--- src/rtl/despread_pkg.sv ---
// despread_pkg: shared state type, default widths and 32-bit clamp bounds for the despreader
package despread_pkg;
  typedef enum logic {IDLE, ACCUM} state_t;
  localparam int SAMPLE_WIDTH_D = 32;
  localparam int CODE_WIDTH_D = 16;
  localparam int SYMBOL_LEN_D = 64;
  localparam int ACC_WIDTH_D = 56;
  localparam int OUT_SHIFT_D = 6;
  localparam int CNT_WIDTH = $clog2(SYMBOL_LEN_D);
  localparam longint SAT_HI = 64'sh7FFFFFFF;
  localparam longint SAT_LO = -64'sh80000000;
  function automatic int cnt_width(input int n);
    return $clog2(n);
  endfunction
endpackage

--- src/rtl/despread_mac.sv ---
// despread_mac: two-stage multiply-accumulate with first-chip load, flush and done
module despread_mac #(
  parameter int SW = 32,
  parameter int CW = 16,
  parameter int AW = 56
) (
  input  logic                 clk,
  input  logic                 rst,
  input  logic                 in_vld,
  input  logic                 first,
  input  logic                 last,
  input  logic                 flush,
  input  logic signed [SW-1:0] sample,
  input  logic signed [CW-1:0] code,
  output logic                 done,
  output logic signed [AW-1:0] acc_nxt
);
  localparam int PW = SW + CW;
  logic signed [PW-1:0] p;
  logic p_vld, p_first, p_last;
  logic signed [AW-1:0] acc;
  assign acc_nxt = p_first ? AW'(p) : acc + AW'(p);
  assign done = p_vld & p_last;
  always_ff @(posedge clk or posedge rst)
    if (rst) begin
      p <= '0;
      p_vld <= 1'b0;
      p_first <= 1'b0;
      p_last <= 1'b0;
      acc <= '0;
    end else begin
      p_vld <= in_vld;
      if (in_vld) begin
        p <= PW'(sample) * PW'(code);
        p_first <= first;
        p_last <= last;
      end
      if (p_vld & !flush) acc <= acc_nxt;
    end
endmodule

--- src/rtl/signal_despread.sv ---
// signal_despread: code-multiply, per-symbol integrate and decide; SIGNAL_DESPREAD_SAT_EN clamps corr_out
module signal_despread
  import despread_pkg::*;
#(
  parameter int SAMPLE_WIDTH = SAMPLE_WIDTH_D,
  parameter int CODE_WIDTH = CODE_WIDTH_D,
  parameter int SYMBOL_LEN = SYMBOL_LEN_D,
  parameter int ACC_WIDTH = ACC_WIDTH_D,
  parameter int OUT_SHIFT = OUT_SHIFT_D
) (
  input  logic                           clk,
  input  logic                           rst,
  input  logic                           sync_start,
  input  logic                           sync_stop,
  input  logic signed [SAMPLE_WIDTH-1:0] Signal_Recv,
  input  logic                           Signal_Recv_valid,
  input  logic signed [CODE_WIDTH-1:0]   MSEQ_code,
  input  logic                           MSEQ_code_valid,
  output logic signed [31:0]             corr_out,
  output logic                           corr_valid,
  output logic                           bit_out,
  output logic                           corr_sat,
  output logic                           sample_miss,
  output logic                           busy
);
  localparam int CW = cnt_width(SYMBOL_LEN);
  state_t state;
  logic [CW-1:0] cnt;
  logic act, start, stop, accept, miss, done;
  logic signed [ACC_WIDTH-1:0] acc_nxt;
  assign act = state == ACCUM;
  assign busy = act;
  assign stop = act & sync_stop;
  assign start = sync_start & !sync_stop;
  assign accept = act & !sync_stop & Signal_Recv_valid & MSEQ_code_valid;
  assign miss = act & !sync_stop & Signal_Recv_valid & !MSEQ_code_valid;
  despread_mac #(.SW(SAMPLE_WIDTH), .CW(CODE_WIDTH), .AW(ACC_WIDTH)) u_mac (
    .clk(clk),
    .rst(rst),
    .in_vld(accept),
    .first(sync_start | (cnt == '0)),
    .last(!sync_start & (cnt == CW'(SYMBOL_LEN - 1))),
    .flush(act & (sync_start | sync_stop)),
    .sample(Signal_Recv),
    .code(MSEQ_code),
    .done(done),
    .acc_nxt(acc_nxt)
  );
`ifdef SIGNAL_DESPREAD_SAT_EN
  logic signed [ACC_WIDTH-1:0] sh;
  logic hi, lo;
  assign sh = acc_nxt >>> OUT_SHIFT;
  assign hi = 64'(sh) > SAT_HI;
  assign lo = 64'(sh) < SAT_LO;
`else
  assign corr_sat = 1'b0;
`endif
  always_ff @(posedge clk or posedge rst)
    if (rst) begin
      state <= IDLE;
      cnt <= '0;
      sample_miss <= 1'b0;
      corr_valid <= 1'b0;
      corr_out <= '0;
      bit_out <= 1'b0;
`ifdef SIGNAL_DESPREAD_SAT_EN
      corr_sat <= 1'b0;
`endif
    end else begin
      state <= stop ? IDLE : start ? ACCUM : state;
      cnt <= (stop | start) ? CW'(accept) : cnt + CW'(accept);
      sample_miss <= (start ? 1'b0 : sample_miss) | miss;
      // a symbol completed just before a restart still reports; a stop drops it
      corr_valid <= done & !stop;
      if (done & !stop) begin
        bit_out <= !acc_nxt[ACC_WIDTH-1];
`ifdef SIGNAL_DESPREAD_SAT_EN
        corr_out <= hi ? 32'(SAT_HI) : lo ? 32'(SAT_LO) : sh[31:0];
        corr_sat <= hi | lo;
`else
        corr_out <= 32'(acc_nxt >>> OUT_SHIFT);
`endif
      end
    end
endmodule

--- config.mk ---
export PLATFORM = asap7
export DESIGN_NAME = signal_despread
export DESIGN_NICKNAME = d
export VERILOG_FILES = /design/src/rtl/despread_pkg.sv /design/src/rtl/despread_mac.sv /design/src/rtl/signal_despread.sv
export SDC_FILE = /design/constraint.sdc
export NUM_CORES = 2
export LEC_CHECK = 0
export BUFFER_PORTS_ARGS = -buffer_cell BUFx2_ASAP7_75t_R
export CAP_MARGIN = 20
export CELL_PAD_IN_SITES_DETAIL_PLACEMENT = 0
export CELL_PAD_IN_SITES_GLOBAL_PLACEMENT = 1
export CORE_MARGIN = 0.5
export CORE_UTILIZATION = 50
export CORNER = TC
export DETAILED_ROUTE_END_ITERATION = 8
export PLACE_DENSITY_LB_ADDON = 0.05
export SLEW_MARGIN = 20
export SYNTH_ARGS = -nofsm -noshare
export SYNTH_HDL_FRONTEND = slang
export SYNTH_SLANG_ARGS = --single-unit
export TNS_END_PERCENT = 100
--- constraint.sdc ---
# times in ps, capacitances in fF
create_clock -name clk -period 2690 [get_ports clk]
set_input_delay 134.5 -clock clk [delete_from_list [all_inputs] [get_ports clk]]
set_output_delay 134.5 -clock clk [all_outputs]
set_load 3 [all_outputs]
# Word level (Yosys, flattened, before mapping)
# Cells that the tools add are included.
[word_totals]
reg_bits = 149
input_bits = 54
output_inout_bits = 37
wordCells = 43
[op_classes]
addsub = 2
n_mul = 1
n_eq_ne = 1
n_mux = 5
n_bitwise = 15
n_reduce_logical = 8
[op_table]
columns = ["cell", "n"]
rows = [
  ["$add 56x48->56", 1],
  ["$mux 56", 1],
  ["$mul 32x16->48", 1],
  ["$and 1x1->1", 11],
  ["$add 6x1->6", 1],
  ["$eq 6x6->1 const B", 1],
  ["$logic_not 1->1", 6],
  ["$logic_not 6->1", 1],
  ["$mux 6", 1],
  ["$or 1x1->1", 4],
  ["$mux 1", 3],
  ["$reduce_bool 2->1", 1],
]

# Longest topological paths before layout
[logic_depth]
depth_word = 6
ltp_mapped = 27
ltp_nobuf = 25

# Hierarchy
# From an unflattened synthesis, not the netlist that was laid out.
[hier_totals]
hier_cells = 3807
hier_area_um2 = 431.276
[modules_own_cells]
columns = ["mod", "n_inst", "cells_per_inst", "area_each_um2"]
rows = [
  ["despread_mac", 1, 3613, 402.393],
  ["signal_despread", 1, 194, 28.883],
]

# Least setup slack after synthesis
# No wires, ideal clock.
[synth_path]
kind = "input to register"
from = "input Signal_Recv[0]"
to = "register u_mac.p[45]"
setup_time_ps = 8.5
arrival_time_ps = 992.8
slack_ps = 1688.6
path_stages = 21
n_path_buf = 3
cell_sequence = "BUFx2 -> BUFx2 -> AND2x2 -> FAx1 -> INVx1 -> FAx1 -> BUFx3 -> INVx2 -> AND3x1 -> FAx1 -> XOR2x2 -> FAx1 -> OR3x1 -> OA211x2 -> OA211x2 -> OA211x2 -> OA31x2 -> OA21x2 -> OA21x2 -> OR5x1 -> OA211x2"
[synth_between]
elab_chain_len = 1
[synth_lines]
columns = ["element", "line", "source"]
rows = [
  ["from (decl)", "signal_despread.sv:15", "input logic signed [SAMPLE_WIDTH-1:0] Signal_Recv,"],
  ["$mul 32x16->48", "despread_mac.sv:34", "p <= PW'(sample) * PW'(code);"],
  ["to (signal assigned)", "despread_mac.sv:34", ""],
  ["to (decl)", "despread_mac.sv:19", "logic signed [PW-1:0] p;"],
]
# Every way passes these cells.
# A chain may end at the register's enable or synchronous reset.

# Worst setup path in the final report
[layout_path]
from = "input MSEQ_code[1]"
to = "register u_mac.p[45]"
[layout_between]
elab_chain_len = 1
[layout_lines]
columns = ["element", "line", "source"]
rows = [
  ["from (decl)", "signal_despread.sv:17", "input logic signed [CODE_WIDTH-1:0] MSEQ_code,"],
  ["$mul 32x16->48", "despread_mac.sv:34", ""],
]
# Every way passes these cells.

==> run summary <==
The run finished with clean final reports. The logs give 2756 ps for the data required time at the worst endpoint and 0.1357 for the sequential element share of the synthesized area. Routability-driven placement finished with a final weighted congestion of 0.5766. Based on the critical path, the design can be clocked at up to 871.2 MHz. For this block, the initial DRC count from the detailed router was 589. The wire length of the first global-routing pass came out at 14100 um. The multi-input combinational cells in the finished layout cover a total of 304.8 sq um. Counting distinct cell types in the post-synthesis netlist gives 50. Once the clock tree was built, the setup fixing pass inserted 0 buffers. The tools report the register area as 56.48 sq um. After synthesis, the cell types taking the most area are FAx1_ASAP7_75t_R 23%, DFFASRHQNx1_ASAP7_75t_R 14%, AND2x2_ASAP7_75t_R 11%, INVx1_ASAP7_75t_R 9.5%, XNOR2x2_ASAP7_75t_R 5.6%.

The path class of the tightest hold or removal check is flip-flop to flip-flop. In this run the register-to-register setup slack is 2115 ps. The worst endpoint data arrival time is 1214 ps, and the DRC violation count after routing is 0. STA classifies the critical path endpoint as a flip-flop. The class of the most critical setup path is input pin to flip-flop. The number of nets in the layout came out at 4309. The tool flagged a number of max-cap violations equal to 0. Setup violations remaining at the end of the flow were counted as 0. In this run the most critical hold path is launched from u_mac.p_last$_DFFE_PP0P_. Setup repair after global routing left no endpoint under its margin. Using the TritonRoute via totals, the vias-per-cell ratio works out to 6.985.

The die is 29.85 um wide. The share of the synthesized area in the top cell type is 0.2251. TritonCTS built the clock tree. The number of register bits inferred by synthesis works out to 149. The final clock period utilization by the worst path was 0.4267; the proportion of layout cells with a drive suffix above 1 was 0.3557. Counting the buffers created by CTS gives 17. The level count of the clock H-tree was 4. The number of port buffers is 89, and the max-slew violation count is 0. The logs give 91 for the number of top-level pins and 28.46k for the via total after detailed routing. The number of warnings printed during yosys synthesis came out at 1. The repair_antennas step left the layout with diodes totalling 0. The worst setup path is launched from an input pin.

The die is 29.85 um tall. The cell count of the worst hold path was 1. The worst slew slack as a fraction of its limit was 0.2198; the overall global routing resource usage was 0.1207.

Effective utilization at floorplan: 0.5052. Most used flip-flop cell after synthesis: DFFASRHQNx1_ASAP7_75t_R. Number of antenna-violating nets in the routed design: 0.

The mean routed wirelength per cell is 2.130 um, and the die area is 890.9 sq um. The wire length after detailed routing is 8680 um. The wire-length estimate of the detail-placed layout is 6905 um. Final hold analysis gives a worst-case slack of 56.20 ps. The number of endpoints with negative hold slack in the final report is 0. The logs give 3721 for the instance count of the mapped netlist and 2 for the number of buffers between clock root and the deepest sink. Sorting the synthesized cells by how often they occur yields 903 x INVx1_ASAP7_75t_R, 539 x AND2x2_ASAP7_75t_R, 459 x FAx1_ASAP7_75t_R, 198 x BUFx2_ASAP7_75t_R, 163 x NAND2x1_ASAP7_75t_R. The run gives 149 as the total number of clock tree sinks. The largest total area in the synthesized netlist belongs to FAx1_ASAP7_75t_R. The transition at the pin with the smallest max-transition slack was 249.7 ps. The most common cell in the synthesized netlist was INVx1_ASAP7_75t_R.

In this run the worst path has a maximum fanout of 38. The worst register-to-register path ends at u_mac.acc[54]$_DFFE_PP0P_. The first detailed-routing pass took 4 iterations. Summing every instance area after synthesis gives 416.1 sq um. The logs give 82 for the maximum number of pins on one net before global-route repair and 823.7 sq um for the placeable core area. Counting cells, the worst reg-to-reg path comes to 14.

Subtracting the final worst setup slack from the clock period gives 1148 ps. Hold-fix buffer count after cts: 0. The tools report the buffer type at the clock tree root as BUFx8_ASAP7_75t_R. The async set-reset flop share out of synthesis came out at 1.000. After filler insertion, the fill cell instance count of the layout stands at 4727.

For the number of global-route vias before repair, the log shows 27.57k. The average instance in the mapped netlist occupies 0.1118 sq um. The tools report the remaining global-route overflow as 0.

The path with the worst hold slack has its endpoint at u_mac.p_last$_DFFE_PP0P_. In this run the critical register-to-register path is launched from u_mac.p[0]$_DFFE_PP0P_. The signed area change from the synthesized netlist to the final layout is 3.938%, and the final clock skew is 11.44 ps.

After clock tree synthesis, the clock-pin slew on the worst setup and hold paths is 14 ps. The standard-cell row count is 106, and the setup TNS is 0 ps. The number of gates resized after CTS was 0.

For the later-pin clock latency in the skew report, the log shows 85 ps.
==> routing by layer <==
metal  up-vias  global-route usage  routed length, um
M7           -                   0                  0
M3        1268              0.2544               4482
M2       16943              0.3026               3499
M6           0                   0                  0
M4         101             0.01559                607
M1       10150                   -                  -
M5           0             0.01327                 90
==> through the flow <==
step	utilization	std cells	setup WS [ps]	cell area (sq um)
after floorplan	-	3869	1689	422.6
final	0.5251	4075	1542	432.5
after global placement	0.5136	4035	1435	423.1
after CTS	0.5234	4067	1476	431.1
after detailed placement	0.5136	4035	1398	423.1
after global routing	0.5251	4075	1514	432.5
==> flip-flops by register name, indices dropped and copies added, names as in the netlist <==
register       count
cnt                6
bit_out            1
u_mac.p_first      1
u_mac.p           48
busy               1
corr_valid         1
u_mac.p_last       1
corr_out          32
u_mac.acc         56
u_mac.p_vld        1
sample_miss        1
==> final cells by class <==
type	count	area share
Multi-Input combinational cell	2461	0.7047
Tie cell	150	0.01517
Clock inverter	12	0.005090
Inverter	904	0.09156
Timing Repair Buffer	113	0.02144
Tap cell	266	0.01793
Sequential cell	149	0.1306
Clock buffer	20	0.01355
==> critical path, cell delays in order <==
cell and delay [ps]:
BUFx2_ASAP7_75t_R 15, BUFx3_ASAP7_75t_R 45, AND2x2_ASAP7_75t_R 45, FAx1_ASAP7_75t_R 152, INVx1_ASAP7_75t_R 66, XNOR2x2_ASAP7_75t_R 38
AND3x1_ASAP7_75t_R 36, NOR2x1_ASAP7_75t_R 22, FAx1_ASAP7_75t_R 127, INVx1_ASAP7_75t_R 24, FAx1_ASAP7_75t_R 44, INVx1_ASAP7_75t_R 20
FAx1_ASAP7_75t_R 29, INVx1_ASAP7_75t_R 22, FAx1_ASAP7_75t_R 37, OR3x1_ASAP7_75t_R 38, OA211x2_ASAP7_75t_R 42, OA211x2_ASAP7_75t_R 38
OA211x2_ASAP7_75t_R 37, OA31x2_ASAP7_75t_R 31, OA21x2_ASAP7_75t_R 35, OA21x2_ASAP7_75t_R 35, OR5x1_ASAP7_75t_R 45, OA211x2_ASAP7_75t_R 37
==> kinds of logic (layout without fill, tap and decap cells) <==
family | count (synthesis) | after routing | share of synthesized area
buf+inv | 1109 | 1049 | 0.1316
xor+xnor | 271 | 271 | 0.1045
compound gates | 467 | 467 | 0.1217
other cells | 2 | 150 | 0.0002102
fa+ha+maj | 576 | 576 | 0.2620
flops | 149 | 149 | 0.1357
simple gates | 1147 | 1147 | 0.2442
==> cell usage in the layout, fill, tap and decap left out, types with 6 or more instances in the layout <==
cell type / synthesis / layout
INVx1_ASAP7_75t_R: 903 / 902
AND2x2_ASAP7_75t_R: 539 / 539
FAx1_ASAP7_75t_R: 459 / 459
NAND2x1_ASAP7_75t_R: 163 / 163
AO21x1_ASAP7_75t_R: 161 / 161
DFFASRHQNx1_ASAP7_75t_R: 149 / 149
TIEHIx1_ASAP7_75t_R: 1 / 149
XNOR2x2_ASAP7_75t_R: 146 / 146
OA21x2_ASAP7_75t_R: 139 / 139
NOR2x1_ASAP7_75t_R: 132 / 132
XOR2x2_ASAP7_75t_R: 123 / 123
MAJx2_ASAP7_75t_R: 117 / 117
AND3x1_ASAP7_75t_R: 107 / 107
BUFx2_ASAP7_75t_R: 198 / 90
OR2x2_ASAP7_75t_R: 83 / 83
OR3x1_ASAP7_75t_R: 65 / 65
OAI21x1_ASAP7_75t_R: 36 / 36
AOI21x1_ASAP7_75t_R: 34 / 34
OA211x2_ASAP7_75t_R: 30 / 30
AND4x1_ASAP7_75t_R: 24 / 24
OR4x1_ASAP7_75t_R: 21 / 21
BUFx16f_ASAP7_75t_R: 0 / 18
BUFx3_ASAP7_75t_R: 4 / 17
AO32x1_ASAP7_75t_R: 15 / 15
OA31x2_ASAP7_75t_R: 7 / 7
AO221x1_ASAP7_75t_R: 7 / 7
OA22x2_ASAP7_75t_R: 6 / 6
AO22x1_ASAP7_75t_R: 6 / 6
==> worst max-delay path by stage <==
stage                               from                       to  slack [ps]
final                       MSEQ_code[1]  u_mac.p[45]$_DFFE_PP0P_        1542
after global routing        MSEQ_code[3]  u_mac.p[45]$_DFFE_PP0P_        1514
after CTS                   MSEQ_code[2]  u_mac.p[45]$_DFFE_PP0P_        1476
after detailed placement    MSEQ_code[2]  u_mac.p[42]$_DFFE_PP0P_        1398
after global placement      MSEQ_code[1]  u_mac.p[42]$_DFFE_PP0P_        1435
after floorplan           Signal_Recv[0]  u_mac.p[45]$_DFFE_PP0P_        1689
Power is not shown: default switching activity piles up to over one toggle a cycle in this logic, so the estimate is an artifact.
